$ cat src/rtl/if_fetch_unit_if.sv
// if_fetch_unit_if: fetch-stage signal bundle.
//   Byte-wide memory read port (mem_req_o/mem_addr_o/mem_gnt_i/mem_data_i),
//   EX redirect (branch_en_i/branch_addr_i), and the ID handshake
//   (inst_valid_o/pc_o/inst_o with id_ready_i).
//   master: the fetch unit. slave: memory arbiter / EX / ID side.
interface if_fetch_unit_if;
  logic        mem_req_o;
  logic [31:0] mem_addr_o;
  logic        mem_gnt_i;
  logic [7:0]  mem_data_i;
  logic        branch_en_i;
  logic [31:0] branch_addr_i;
  logic        id_ready_i;
  logic        inst_valid_o;
  logic [31:0] pc_o;
  logic [31:0] inst_o;

  modport master (
    output mem_req_o, mem_addr_o, inst_valid_o, pc_o, inst_o,
    input  mem_gnt_i, mem_data_i, branch_en_i, branch_addr_i, id_ready_i
  );

  modport slave (
    input  mem_req_o, mem_addr_o, inst_valid_o, pc_o, inst_o,
    output mem_gnt_i, mem_data_i, branch_en_i, branch_addr_i, id_ready_i
  );
endinterface

$ cat src/rtl/if_fetch_unit.sv
// if_fetch_unit: instruction-fetch stage.
//   Issues four byte reads (pc_o+0..3) on the shared byte memory port,
//   assembles a little-endian 32-bit instruction, and presents pc/inst to ID
//   with a valid/ready handshake. A redirect from EX reloads the pc (word
//   aligned) and abandons the fetch in progress.
// Ports:
//   clk  - clock, rising edge
//   rst  - synchronous active-high reset (overrides rdy)
//   rdy  - global ready; low freezes all state and suppresses mem_req_o
//   bus  - if_fetch_unit_if.master (memory port, redirect, ID handshake)
module if_fetch_unit #(
  parameter logic [31:0] RESET_PC = 32'h0000_0000,
  parameter logic [31:0] NOP_INST = 32'h0000_0013
) (
  input  logic             clk,
  input  logic             rst,
  input  logic             rdy,
  if_fetch_unit_if.master  bus
);

  typedef enum logic {
    FETCH,
    VALID
  } state_t;

  state_t      state;
  logic [2:0]  issue_cnt;
  logic [2:0]  recv_cnt;
  logic        inflight;
  logic [23:0] ibuf;
  logic [31:0] pc_q;
  logic [31:0] inst_q;
  logic        valid_q;
  logic        req;
  logic        accept;

  assign req    = ~rst & rdy & (issue_cnt < 3'd4) & ~valid_q & ~bus.branch_en_i;
  assign accept = req & bus.mem_gnt_i;

  assign bus.mem_req_o    = req;
  assign bus.mem_addr_o   = pc_q + {29'b0, issue_cnt};
  assign bus.inst_valid_o = valid_q;
  assign bus.pc_o         = pc_q;
  assign bus.inst_o       = inst_q;

  always_ff @(posedge clk) begin
    if (rst) begin
      state     <= FETCH;
      pc_q      <= RESET_PC;
      inst_q    <= NOP_INST;
      valid_q   <= 1'b0;
      issue_cnt <= '0;
      recv_cnt  <= '0;
      inflight  <= 1'b0;
      ibuf      <= '0;
    end else if (rdy) begin
      inflight <= accept;
      if (bus.branch_en_i) begin
        // Redirect beats capture and transfer; any byte in flight is dropped.
        state     <= FETCH;
        pc_q      <= {bus.branch_addr_i[31:2], 2'b00};
        inst_q    <= NOP_INST;
        valid_q   <= 1'b0;
        issue_cnt <= '0;
        recv_cnt  <= '0;
        inflight  <= 1'b0;
      end else begin
        case (state)
          FETCH: begin
            if (accept) begin
              issue_cnt <= issue_cnt + 3'd1;
            end
            if (inflight) begin
              recv_cnt <= recv_cnt + 3'd1;
              case (recv_cnt)
                3'd0:    ibuf[7:0]   <= bus.mem_data_i;
                3'd1:    ibuf[15:8]  <= bus.mem_data_i;
                3'd2:    ibuf[23:16] <= bus.mem_data_i;
                default: begin
                  // Last byte goes straight into the output register.
                  inst_q  <= {bus.mem_data_i, ibuf};
                  valid_q <= 1'b1;
                  state   <= VALID;
                end
              endcase
            end
          end
          VALID: begin
            if (bus.id_ready_i) begin
              state     <= FETCH;
              pc_q      <= pc_q + 32'd4;
              inst_q    <= NOP_INST;
              valid_q   <= 1'b0;
              issue_cnt <= '0;
              recv_cnt  <= '0;
            end
          end
          default: state <= FETCH;
        endcase
      end
    end
  end

endmodule

$ cat src/flat_wrapper.sv
// flat-port wrapper written by rule: the top's interface ports become plain ports
module if_fetch_unit_flat 
#(
  parameter logic [31:0] RESET_PC = 32'h0000_0000,
  parameter logic [31:0] NOP_INST = 32'h0000_0013
)
  (clk, rst, rdy, bus_mem_req_o, bus_mem_addr_o, bus_inst_valid_o, bus_pc_o, bus_inst_o, bus_mem_gnt_i, bus_mem_data_i, bus_branch_en_i, bus_branch_addr_i, bus_id_ready_i);
  if_fetch_unit_if bus_i ();
  input  logic clk;
  input  logic rst;
  input  logic rdy;
  output wire logic [$bits(bus_i.mem_req_o)-1:0] bus_mem_req_o;
  output wire logic [$bits(bus_i.mem_addr_o)-1:0] bus_mem_addr_o;
  output wire logic [$bits(bus_i.inst_valid_o)-1:0] bus_inst_valid_o;
  output wire logic [$bits(bus_i.pc_o)-1:0] bus_pc_o;
  output wire logic [$bits(bus_i.inst_o)-1:0] bus_inst_o;
  input wire logic [$bits(bus_i.mem_gnt_i)-1:0] bus_mem_gnt_i;
  input wire logic [$bits(bus_i.mem_data_i)-1:0] bus_mem_data_i;
  input wire logic [$bits(bus_i.branch_en_i)-1:0] bus_branch_en_i;
  input wire logic [$bits(bus_i.branch_addr_i)-1:0] bus_branch_addr_i;
  input wire logic [$bits(bus_i.id_ready_i)-1:0] bus_id_ready_i;
  assign bus_mem_req_o = bus_i.mem_req_o;
  assign bus_mem_addr_o = bus_i.mem_addr_o;
  assign bus_inst_valid_o = bus_i.inst_valid_o;
  assign bus_pc_o = bus_i.pc_o;
  assign bus_inst_o = bus_i.inst_o;
  assign bus_i.mem_gnt_i = bus_mem_gnt_i;
  assign bus_i.mem_data_i = bus_mem_data_i;
  assign bus_i.branch_en_i = bus_branch_en_i;
  assign bus_i.branch_addr_i = bus_branch_addr_i;
  assign bus_i.id_ready_i = bus_id_ready_i;
  if_fetch_unit #(.RESET_PC(RESET_PC), .NOP_INST(NOP_INST)) u_core (.clk(clk), .rst(rst), .rdy(rdy), .bus(bus_i));
endmodule
$ cat config.mk
export PLATFORM = ihp-sg13g2
export DESIGN_NAME = if_fetch_unit_flat
export DESIGN_NICKNAME = d
export VERILOG_FILES = /design/src/rtl/if_fetch_unit_if.sv /design/src/rtl/if_fetch_unit.sv /design/src/flat_wrapper.sv
export SDC_FILE = /design/constraint.sdc
export NUM_CORES = 1
export LEC_CHECK = 0
export BUFFER_PORTS_ARGS = -buffer_cell sg13g2_buf_2
export CAP_MARGIN = 20
export CORE_UTILIZATION = 45
export DETAILED_ROUTE_END_ITERATION = 6
export GPL_TIMING_DRIVEN = 1
export PLACE_DENSITY = 0.69
export SYNTH_ARGS = -nofsm -noshare
export SYNTH_HDL_FRONTEND = slang
export SYNTH_SLANG_ARGS = --single-unit
$ cat constraint.sdc
create_clock -name clk -period 3.95 [get_ports clk]
set_clock_uncertainty 0.1 [all_clocks]
set_input_delay 0 -clock clk [delete_from_list [all_inputs] [get_ports clk]]
set_output_delay 0 -clock clk [all_outputs]
set_load 0.02 [all_outputs]
**Word-level counts from Yosys, hierarchy flattened**

Index checks and enable logic that the tools add are counted.
W data, S select, Z words.

- ROM bits: 0
- Output and inout bits: 98
- Memories kept: 0
- Bits in writable memories: 0
- Bits of input ports: 46
- Bits in registers: 97
- Latch bits: 0
- Logic and storage cells: 67

- Muxes and demuxes: 26
- Bitwise logic cells: 9
- Multipliers: 0
- $add $sub $neg: 4
- Magnitude comparators: 1
- Reductions and logical operators: 11
- Shift-type cells: 0
- Divide/modulo/power cells: 0
- Equality and inequality tests: 6

Operators with widths:

| cell | count |
|---|---|
| $mux W32 | 7 |
| $pmux W32 S2 | 1 |
| $add A32 B3 Y32 | 1 |
| $add A32 B3 Y32 const B | 1 |
| $mux W3 | 5 |
| $reduce_and A5 Y1 | 3 |
| $pmux W3 S2 | 2 |
| $mux W1 | 9 |
| $reduce_and A3 Y1 | 3 |
| $add A3 B1 Y3 const B | 2 |
| $ne A3 B2 Y1 const B | 2 |
| $ne A3 B3 Y1 const B | 2 |
| $and A1 B1 Y1 | 5 |
| $not A1 Y1 | 4 |
| $pmux W1 S2 | 2 |
| $reduce_and A4 Y1 | 1 |
| $reduce_bool A2 Y1 | 2 |
| $eq A3 B1 Y1 const B | 1 |
| $eq A3 B2 Y1 const B | 1 |
| $logic_not A3 Y1 | 1 |
| $lt A3 B3 Y1 const B | 1 |
| $reduce_or A3 Y1 | 1 |

**Depth between registers and ports, before layout**

Gate-level depths: netlist of run 1.

- Depth in word-level cells: 9
- Mapped depth: 9

**Worst setup path before layout of run 1**

No wires, ideal clock.

- Path type: flip-flop to flip-flop
- Start: register u_core.pc_q[10], in the netlist u_core.bus.pc_o[10]
- End: register u_core.pc_q[30], in the netlist u_core.bus.pc_o[30]
- Stages on the path, launching flop included: 8
- Required time: 3731 ps
- Arrival: 1280 ps
- Path buffers: 2
- Setup slack: 2451 ps
- Cell sequence: dfrbpq_1 buf_16 nand3_1 nor4_2 buf_8 nand4_1 mux2_1 a21o_1

- Word-level cells in the longest chain between the ends: 4

Ends and longest elaborated chain:

| element | RTL line | RTL |
|---|---|---|
| start: declaration | if_fetch_unit.sv:31 | `logic [31:0] pc_q;` |
| start signal: assignment | if_fetch_unit.sv:61 | `pc_q <= {bus.branch_addr_i[31:2], 2'b00};` |
| start signal: assignment | if_fetch_unit.sv:91 | `pc_q <= pc_q + 32'd4;` |
| $add A32 B3 Y32 | if_fetch_unit.sv:91 |  |
| $mux W32 | if_fetch_unit.sv:89 | `if (bus.id_ready_i) begin` |
| $mux W32 | if_fetch_unit.sv:68 | `case (state)` |
| $mux W32 | if_fetch_unit.sv:58 | `if (bus.branch_en_i) begin` |

No other way between the ends. The select of a mux whose other input is x is not followed.
A chain may end at the register's enable or synchronous reset.

**Worst setup path after layout of run 1**

- Start: register u_core.pc_q[4], in the netlist u_core.bus.pc_o[4]
- End: output port bus_mem_addr_o[31]

- Word-level cells in the longest chain between the ends: 1

Ends and longest elaborated chain:

| element | RTL line | RTL |
|---|---|---|
| $add A32 B3 Y32 | if_fetch_unit.sv:41 | `assign bus.mem_addr_o = pc_q + {29'b0, issue_cnt};` |
| end: declaration | flat_wrapper.sv:13 | `output wire logic [$bits(bus_i.mem_addr_o)-1:0] bus_mem_addr_o;` |

No other way between the ends.

==> impl_metrics.toml, run 1 <==
[run_status]
outcome = "finished with violations"
violations = "fanout limit"

[floorplanning]
core-area_mm2 = 0.0221
n_tap_cell = 0
std_cell_rows = 39
die-width_um = 185
ios = 144
die-area_mm2 = 0.0344
initial_utilization_pct = 46.2
dieHeight_um = 185

[critical_path]
worstSetupPathType = "reg -> out"
arrival_ps = 2240
cpPeakStageDelay_ps = 330
worstReg2RegStart = "u_core.bus.pc_o[4]$_SDFFE_PP0P_"
cp_cell_sequence = "nand4_1 -> nor2_1 -> buf_1 -> buf_1 -> nand4_1 -> nor2_1 -> xor2_1 -> buf_2"
worst-path-max-fanout = 8
r2r_cells = 6
critical_path.startpoint_type = "register"
cp.required_ps = 3850
startpoint = "u_core.bus.pc_o[4]$_SDFFE_PP0P_"
cpMaxStageDelayCell = "nand4_1"
end_kind = "output pin"

[clock_tree]
clkSinkCount = 95
cts_max_level = 4
cts_tree = "built"
path_clk_slew_ps = 30
clockBufferDepth = 2
cts-root-buf = "buf_8"
clkLatencyLatePin_ps = 300
cts_buffers = 17
post_cts.repair.setup_buffers = 0

[hold_path]
whs_path_depth = 4
min_path_type = "in -> reg"
hp-start = "bus_mem_data_i[2]"

[timing]
relSlewSlack_pct = 77.8
fin_crit_sh_pct = 59.3
tightest_slew_ps = 557
slew_viol_final = 0
setup_viol = 0
rsz0062_at_grt = "false"
period_needed_ps = 2340
setup_tns_ps = 0
fanout_violations = 1
final.setup.worst_slack_ps = 1610
finalHoldViolCount = 0
fmax_ghz = 0.427
hold_ws_ps = 179

[global_routing]
grt_overflow = 0
grt_max_degree = 17
grt_pass1_wl_um = 37400
grt_pass1_vias = 5482
antenna_found_initial = 0
gr-usage-all-layers_pct = 9.38

[synthesis]
syn_avg_cell_area_um2 = 15.4
synth_top_area_share_pct = 45.7
yosysSeqAreaShare_pct = 45.7
synthCells = 662
synth.distinct_cells = 34
ys_ff_latch = 95
yosysWarnings = 1
yosys-top-cells-area = "dfrbpq_1, nand2_1, a21o_1"
netlist_area_mm2 = 0.0102
synth_area_leader_cell = "dfrbpq_1"

[placement]
io_buffer_count = 139
hpwl_um = 18700
routabilityCongestion = 0.532
post-place-ws_ps = 1930

[pwr]
power_density_mw_per_mm2 = 180
clockPowerShare_pct = 36.8
leakage_nw = 625
seq_power_share_pct = 55.3
combPwrFrac_pct = 7.9
intPower_mw = 2.01
switching_power_uw = 405
ir_worst_vdd_v = 0.00279
p_sw_share_pct = 16.8

[detailed_routing]
firstDrtPassIters = 5
dr.first_iter.drc_count = 343
viasPerCell = 5.71
wire_per_inst_um = 25.3
drc_errors = 0
drt-total-wl_um = 24000
drtAntennaViolNets = 0
vias = 5403

[layout]
num_antenna_cells = 0
seq_area_mm2 = 0.00465
area_growth_pct = 31.5
drive_gt1_share_pct = 17.0
nets = 994
multi_input_area_mm2 = 0.00475
fillers = 1184

[flow_run]
maxCapViolations = 0
-- placed cells by master (no fill, tap or decap), drive strengths merged --
cell type | synthesis | routed
a21o | 43 | 43
a21oi | 57 | 57
a221oi | 8 | 8
a22oi | 12 | 12
and2 | 41 | 41
and3 | 9 | 9
and4 | 3 | 3
buf | 69 | 210
dfrbpq | 95 | 95
dlygate4sd3 | 0 | 48
inv | 18 | 19
mux2 | 8 | 8
nand2 | 81 | 81
nand2b | 14 | 14
nand3 | 30 | 30
nand3b | 3 | 3
nand4 | 18 | 18
nor2 | 39 | 39
nor2b | 6 | 6
nor3 | 17 | 17
nor4 | 10 | 10
o21ai | 38 | 38
or2 | 7 | 7
or3 | 2 | 2
or4 | 2 | 2
tiehi | 1 | 95
tielo | 1 | 2
xnor2 | 25 | 25
xor2 | 5 | 5
-- metal layers --
| layer | routed length [um] | GRT usage, % |
|---|---|---|
| Metal5 | 29 | 0 |
| Metal2 | 12900 | 24.0 |
| Metal3 | 10300 | 14.4 |
| Metal4 | 770 | 0.157 |
-- state kept, by name (all words and copies together) (netlist names) --
name and cells:
u_core.bus.inst_o 32, u_core.bus.inst_valid_o 1, u_core.bus.pc_o 30, u_core.ibuf 24, u_core.inflight 1, u_core.issue_cnt 3, u_core.recv_cnt 3, u_core.state 1
-- area by class of cell --
cell class	count	area share (%)
multi-input combinational	478	35.5
tie	97	5.25
clock buffer	17	5.59
sequential	95	34.7
timing repair buffer	241	18.2
clock inverter	1	0.0406
inverter	18	0.731
-- power by group through the flow --
| stage | combinational, mW | sequential [mW] | clock, mW |
|---|---|---|---|
| detailed placement | 0.159 | 1.35 | 0 |
| global placement | 0.156 | 1.35 | 0 |
| CTS | 0.188 | 1.34 | 0.906 |
| global route | 0.208 | 1.34 | 0.946 |
| finish | 0.191 | 1.34 | 0.889 |
| floorplan | 0.0954 | 1.35 | 0 |
-- synth_stat cells, drive strengths merged --
library cell	count
dfrbpq	95
nand2	81
buf	69
a21oi	57
a21o	43
and2	41
nor2	39
o21ai	38
nand3	30
xnor2	25
inv	18
nand4	18
nor3	17
nand2b	14
a22oi	12
nor4	10
and3	9
a221oi	8
mux2	8
or2	7
nor2b	6
xor2	5
and4	3
nand3b	3
or3	2
or4	2
tiehi	1
tielo	1
-- logic make-up (layout without fill, tap and decap cells) --
| kind of cell | Yosys count | count (layout) | share of synthesized area, % |
|---|---|---|---|
| and+or+nand+nor | 282 | 282 | 24.7 |
| AOI/OAI and AO/OA | 158 | 158 | 16.2 |
| DFF | 95 | 95 | 45.7 |
| buffers and inverters | 87 | 277 | 7.57 |
| xor gates and xnor gates | 30 | 30 | 4.27 |
| muxes | 8 | 8 | 1.42 |
| other | 2 | 97 | 0.142 |
-- stage by stage --
step / power, mW / cells / cell area (um^2) / util, %
2_1_floorplan: 1.45 / 757 / 10900 / -
3_3_place_gp: 1.50 / 881 / 11900 / 53.7
3_5_place_dp: 1.51 / 881 / 11900 / 53.7
4_1_cts: 2.43 / 947 / 13400 / 60.7
5_1_grt: 2.49 / 947 / 13400 / 60.7
6_report: 2.42 / 947 / 13400 / 60.7
-- worst max-delay path: cells and delay by family, from the launching register on --
kind / cells / cell delay [ps]
flops: 1 / 260
buf+inv: 3 / 550
xor+xnor: 1 / 130
simple gates: 4 / 1010
-- worst paths after layout --
path / to / slack [ps]
min: u_core.ibuf[2]$_SDFFE_PP0P_ / 180
max reg2reg: u_core.bus.pc_o[19]$_SDFFE_PP0P_ / 1970
min reg2reg: u_core.bus.inst_o[4]$_SDFFE_PP1P_ / 190
max: bus_mem_addr_o[31] / 1610
-- repair_timing --
action	in CTS	in global routing
hold buffers	48	0
hold endpoints to repair	70	0
resized for setup	0	0
Note: power is estimated with default switching activity, not from simulation.
==> run 2, diff against run 1 <==
==> constraint.sdc (replaced) <==
create_clock -name clk -period 2.4 [get_ports clk]
set_clock_uncertainty 0.1 [all_clocks]
set_input_delay 0 -clock clk [delete_from_list [all_inputs] [get_ports clk]]
set_output_delay 0 -clock clk [all_outputs]
set_load 0.02 [all_outputs]
==> run 2 against run 1 <==
The run still ends with fanout limit unresolved. Design area grew 0.18%. Critical path depth shrank 2. First-iteration DRC count grew 1.7%. Utilization grew 0.11 points. Sequential cell count is the same. Critical path type unchanged. Critical endpoint is now bus_mem_addr_o[28]. Largest power group unchanged. Highest routed layer unchanged.
==> impl_metrics.toml, run 2 (same netlist as run 1, synthesis figures left out) <==
[run_status]
outcome = "finished with violations"
violations = "fanout limit"

[critical_path]
cp_cell_sequence = "nand3_1 -> nor4_2 -> nand4_1 -> nor2_1 -> xor2_1 -> buf_2"
critical_path.startpoint_type = "register"
cp.required_ps = 2300
arrival_ps = 2010
worst-path-max-fanout = 8
worstSetupPathType = "reg -> out"
end_kind = "output pin"
path_buf_inv = 1
rrSetupSlack_ps = 610
cpMaxStageDelayCell = "nor4_2"
cpPeakStageDelay_ps = 420
cp_top_family = "simple AND/OR/NAND/NOR gates"

[clock_tree]
clkLatencyLatePin_ps = 300
clkSinkCount = 95
cts-root-buf = "buf_8"
cts_max_level = 4
clockBufferDepth = 2
post_cts.repair.setup_buffers = 0
path_clk_slew_ps = 30
cts_buffers = 17
cts_tree = "built"

[timing]
hold_ws_ps = 70.7
setup_viol = 0
tightest_slew_ps = 506
fanout_violations = 1
setup_tns_ps = 0
rsz0062_at_grt = "false"
finalHoldViolCount = 0
period_needed_ps = 2110
fmax_ghz = 0.473
final.setup.worst_slack_ps = 288
slew_viol_final = 0
relSlewSlack_pct = 79.8
fin_crit_sh_pct = 88.0

[placement]
dpl.cell_count = 884
io_buffer_count = 139
routabilityCongestion = 0.537
hpwl_um = 18700
post-place-ws_ps = 629

[layout]
nets = 996
finalNonFillerCells = 949
num_antenna_cells = 0
layout_commonest_cell = "buf_2"
drive_gt1_share_pct = 17.2
final_cell_mix = "buf_2, dfrbpq_1, tiehi, nand2_1, a21oi_1"
area_growth_pct = 31.7
fillers = 1161
largest_reg_flops = 32

[detailed_routing]
viasPerCell = 5.80
wire_per_inst_um = 25.4
drt-total-wl_um = 24100
vias = 5503
drtAntennaViolNets = 0
dr.first_iter.drc_count = 349
firstDrtPassIters = 5
drc_errors = 0

[pwr]
power_density_mw_per_mm2 = 297
report.power.total_mw = 3.99
leakage_nw = 626
ir_worst_vdd_v = 0.00370

[global_routing]
grt_pass1_wl_um = 38000
grt_pass1_vias = 5640
gr-usage-all-layers_pct = 9.56
grt_overflow = 0
grt_max_degree = 17
antenna_found_initial = 0

[floorplanning]
core-area_mm2 = 0.0221
std_cell_rows = 39
initial_utilization_pct = 46.2
die-area_mm2 = 0.0344
dieHeight_um = 185
die-width_um = 185
n_tap_cell = 0
ios = 144

[hold_path]
min_path_type = "in -> reg"

[flow_run]
maxCapViolations = 0
[run 2: path summary, 6_finish.rpt]
path / from / endpoint / cells after the start
worst min register to register: u_core.ibuf[17]$_SDFFE_PP0P_ / u_core.ibuf[17]$_SDFFE_PP0P_ / 2
worst min-delay path: bus_branch_en_i / u_core.bus.pc_o[30]$_SDFFE_PP0P_ / 5
worst max-delay path: u_core.bus.pc_o[12]$_SDFFE_PP0P_ / bus_mem_addr_o[28] / 6
worst max register to register: u_core.bus.pc_o[12]$_SDFFE_PP0P_ / u_core.bus.pc_o[27]$_SDFFE_PP0P_ / 6
[run 2: worst reg2reg max path: cells and delay by family (launching register included)]
kind	cells	stage delay, ps
compound gates	1	30
buf+inv	1	230
flops	1	250
mux	1	180
simple gates	3	870
[run 2: through the flow]
stage	instance area [um^2]	util, %
3_3_place_gp	11900	53.9
4_1_cts	13400	60.8
5_1_grt	13400	60.8
2_1_floorplan	10900	-
6_report	13400	60.8
3_5_place_dp	11900	53.9
[run 2: layout make-up]
cell class                 instances  area [um^2]  area share, %
sequential                        95         4650           34.7
timing repair buffer             243         2460           18.3
inverter                          18         98.0          0.730
multi-input combinational        478         4750           35.4
clock inverter                     1         5.44         0.0406
clock buffer                      17          749           5.58
tie                               97          704           5.24
[run 2: metal layers]
metal / part of all wire (%) / routed length, um / GRT usage [%]
Metal4: 4.0 / 962 / 0.209
Metal5: 0.33 / 79 / 0
Metal2: 52 / 12600 / 24.1
Metal3: 43 / 10500 / 14.9
[run 2: power by group]
group,switching [mW],internal (mW)
sequential,0.0279,2.17
combinational,0.174,0.138
clock,0.480,0.999
total,0.681,3.31
[run 2: what timing repair did]
action	in CTS	in global routing
endpoints found under the hold margin	70	0
resized for setup	0	0
hold buffers	47	0
==> run 3, diff against run 2 <==
--- a/config.mk
+++ b/config.mk
@@ -11,6 +11,7 @@
 export DETAILED_ROUTE_END_ITERATION = 6
 export GPL_TIMING_DRIVEN = 1
 export PLACE_DENSITY = 0.69
+export RECOVER_POWER = 50
 export SYNTH_ARGS = -nofsm -noshare
 export SYNTH_HDL_FRONTEND = slang
 export SYNTH_SLANG_ARGS = --single-unit
==> run 3 against run 2 <==
The run still ends with fanout limit unresolved. Routed wire length is 0.16% lower. Non-clock buffer count stayed put. Sequential share of layout area is 0.37 points higher. Worst hold slack better by 1.8 ps. Sequential cell count stayed put. Maximum frequency is 0.28% lower. Clock power hardly changed.
==> impl_metrics.toml, run 3 (same netlist as run 1, synthesis figures left out) <==
[detailed_routing]
wl_metal3_um = 10500
drtAntennaViolNets = 0
wire_per_inst_um = 25.3
drt-total-wl_um = 24000
vias = 5459
metal4_length_um = 775
firstDrtPassIters = 4
dr.first_iter.drc_count = 331
viasPerCell = 5.75
metal2_length_um = 12700
drc_errors = 0

[floorplanning]
initial_utilization_pct = 46.2
std_cell_rows = 39
core-area_mm2 = 0.0221
die-width_um = 185
dieHeight_um = 185
n_tap_cell = 0
die-area_mm2 = 0.0344
ios = 144

[timing]
slew_viol_final = 0
relSlewSlack_pct = 73.4
tightest_slew_ps = 667
hold_ws_ps = 72.6
period_needed_ps = 2120
final.setup.worst_slack_ps = 282
fmax_ghz = 0.472
rsz0062_at_grt = "false"
fin_crit_sh_pct = 88.2
finalHoldViolCount = 0
setup_tns_ps = 0
fanout_violations = 1
setup_viol = 0

[critical_path]
cp_cell_sequence = "nand4_1 -> nor2_1 -> nand4_1 -> nor2_1 -> xor2_1 -> buf_2"
worstReg2RegStart = "u_core.bus.pc_o[12]$_SDFFE_PP0P_"
cp_top_family = "simple AND/OR/NAND/NOR gates"
cpPeakStageDelay_ps = 410
r2r_end = "u_core.bus.pc_o[27]$_SDFFE_PP0P_"
startpoint = "u_core.bus.pc_o[4]$_SDFFE_PP0P_"
r2r_cells = 6
critical_path.startpoint_type = "register"
rrSetupSlack_ps = 600
end_kind = "output pin"
crit_end = "bus_mem_addr_o[31]"
worstSetupPathType = "reg -> out"
cp.depth = 6
arrival_ps = 2020
cpMaxStageDelayCell = "nor2_1"
worst-path-max-fanout = 8
path_buf_inv = 1
cp.required_ps = 2300

[global_routing]
gr-usage-all-layers_pct = 9.56
grt_overflow = 0
antenna_found_initial = 0
grt_pass1_wl_um = 38000
grt_max_degree = 17
grt_pass1_vias = 5640

[placement]
dpl.cell_count = 884
routabilityCongestion = 0.537
post-place-ws_ps = 629
place_area_mm2 = 0.0119
io_buffer_count = 139
hpwl_um = 18700

[layout]
largest_reg_flops = 32
fin_util_pct = 60.2
drive_gt1_share_pct = 9.80
stdcell_area_mm2 = 0.0133
area_growth_pct = 30.3
finalNonFillerCells = 949
nets = 996
final_cell_mix = "buf_1, dfrbpq_1, tiehi, nand2_1, buf_2"
layout_commonest_cell = "buf_1"
num_antenna_cells = 0

[pwr]
power_density_mw_per_mm2 = 300
report.power.total_mw = 3.99
leakage_nw = 623
ir_worst_vdd_v = 0.00369

[clock_tree]
clkSinkCount = 95
clkLatencyLatePin_ps = 300
cts_buffers = 17
clockBufferDepth = 2
post_cts_resized = 0
path_clk_slew_ps = 30
cts_tree = "built"
cts_max_level = 4
cts-root-buf = "buf_8"

[hold_path]
min_path_type = "in -> reg"

[run_status]
outcome = "finished with violations"
violations = "fanout limit"

[flow_run]
maxCapViolations = 0
## run 3: changes by cell type in the layout (fill, tap and decap cells not counted)
| cell | delta |
|---|---|
| nor4_1 | +1 |
| buf_2 | -68 |
| nor3_2 | -1 |
| nor3_1 | +1 |
| nor4_2 | -1 |
| buf_1 | +68 |
## run 3: what timing repair did
item,in CTS,in global routing
hold buffers,47,0
setup buffers,0,0
endpoints found under the hold margin,70,0
## run 3: worst register-to-register path, stage by stage (launching register included)
cell	delay (ps)
dfrbpq_1	240
nand3_1	260
nor4_2	430
buf_1	230
and2_1	180
mux2_1	180
o21ai_1	30
## run 3: where the power goes
part | switching [mW] | internal (mW)
Clock | 0.481 | 0.999
Combinational | 0.174 | 0.132
Sequential | 0.0277 | 2.17
Total | 0.683 | 3.30
## run 3: area by class of cell
| cell class | instances | area [um^2] |
|---|---|---|
| inverter | 18 | 98.0 |
| fill | 1214 | 8800 |
| sequential | 95 | 4650 |
| tie | 97 | 704 |
| clock buffer | 17 | 749 |
| multi-input combinational | 478 | 4730 |
| timing repair buffer | 243 | 2340 |
| clock inverter | 1 | 5.44 |
## run 3: per-layer routing
metal   track usage (%)  up-vias  share of wire [%]
Metal1                -     2809                  -
Metal2             24.1     2510                 53
Metal3             14.9      140                 44
Metal4            0.209        0                3.2
Metal5                0        -                  0
## run 3: how the worst min path moves through the flow
stage	from	slack [ps]	end	depth (start not counted)
final	bus_branch_en_i	70	u_core.bus.pc_o[30]$_SDFFE_PP0P_	5
after global routing	bus_branch_en_i	100	u_core.state$_SDFFE_PP0P_	5
after CTS	bus_branch_en_i	60	u_core.bus.pc_o[30]$_SDFFE_PP0P_	5
after detailed placement	rst	100	u_core.inflight$_SDFFE_PP0P_	2
after global placement	rst	90	u_core.inflight$_SDFFE_PP0P_	2
after floorplan	bus_mem_data_i[0]	6	u_core.ibuf[0]$_SDFFE_PP0P_	2
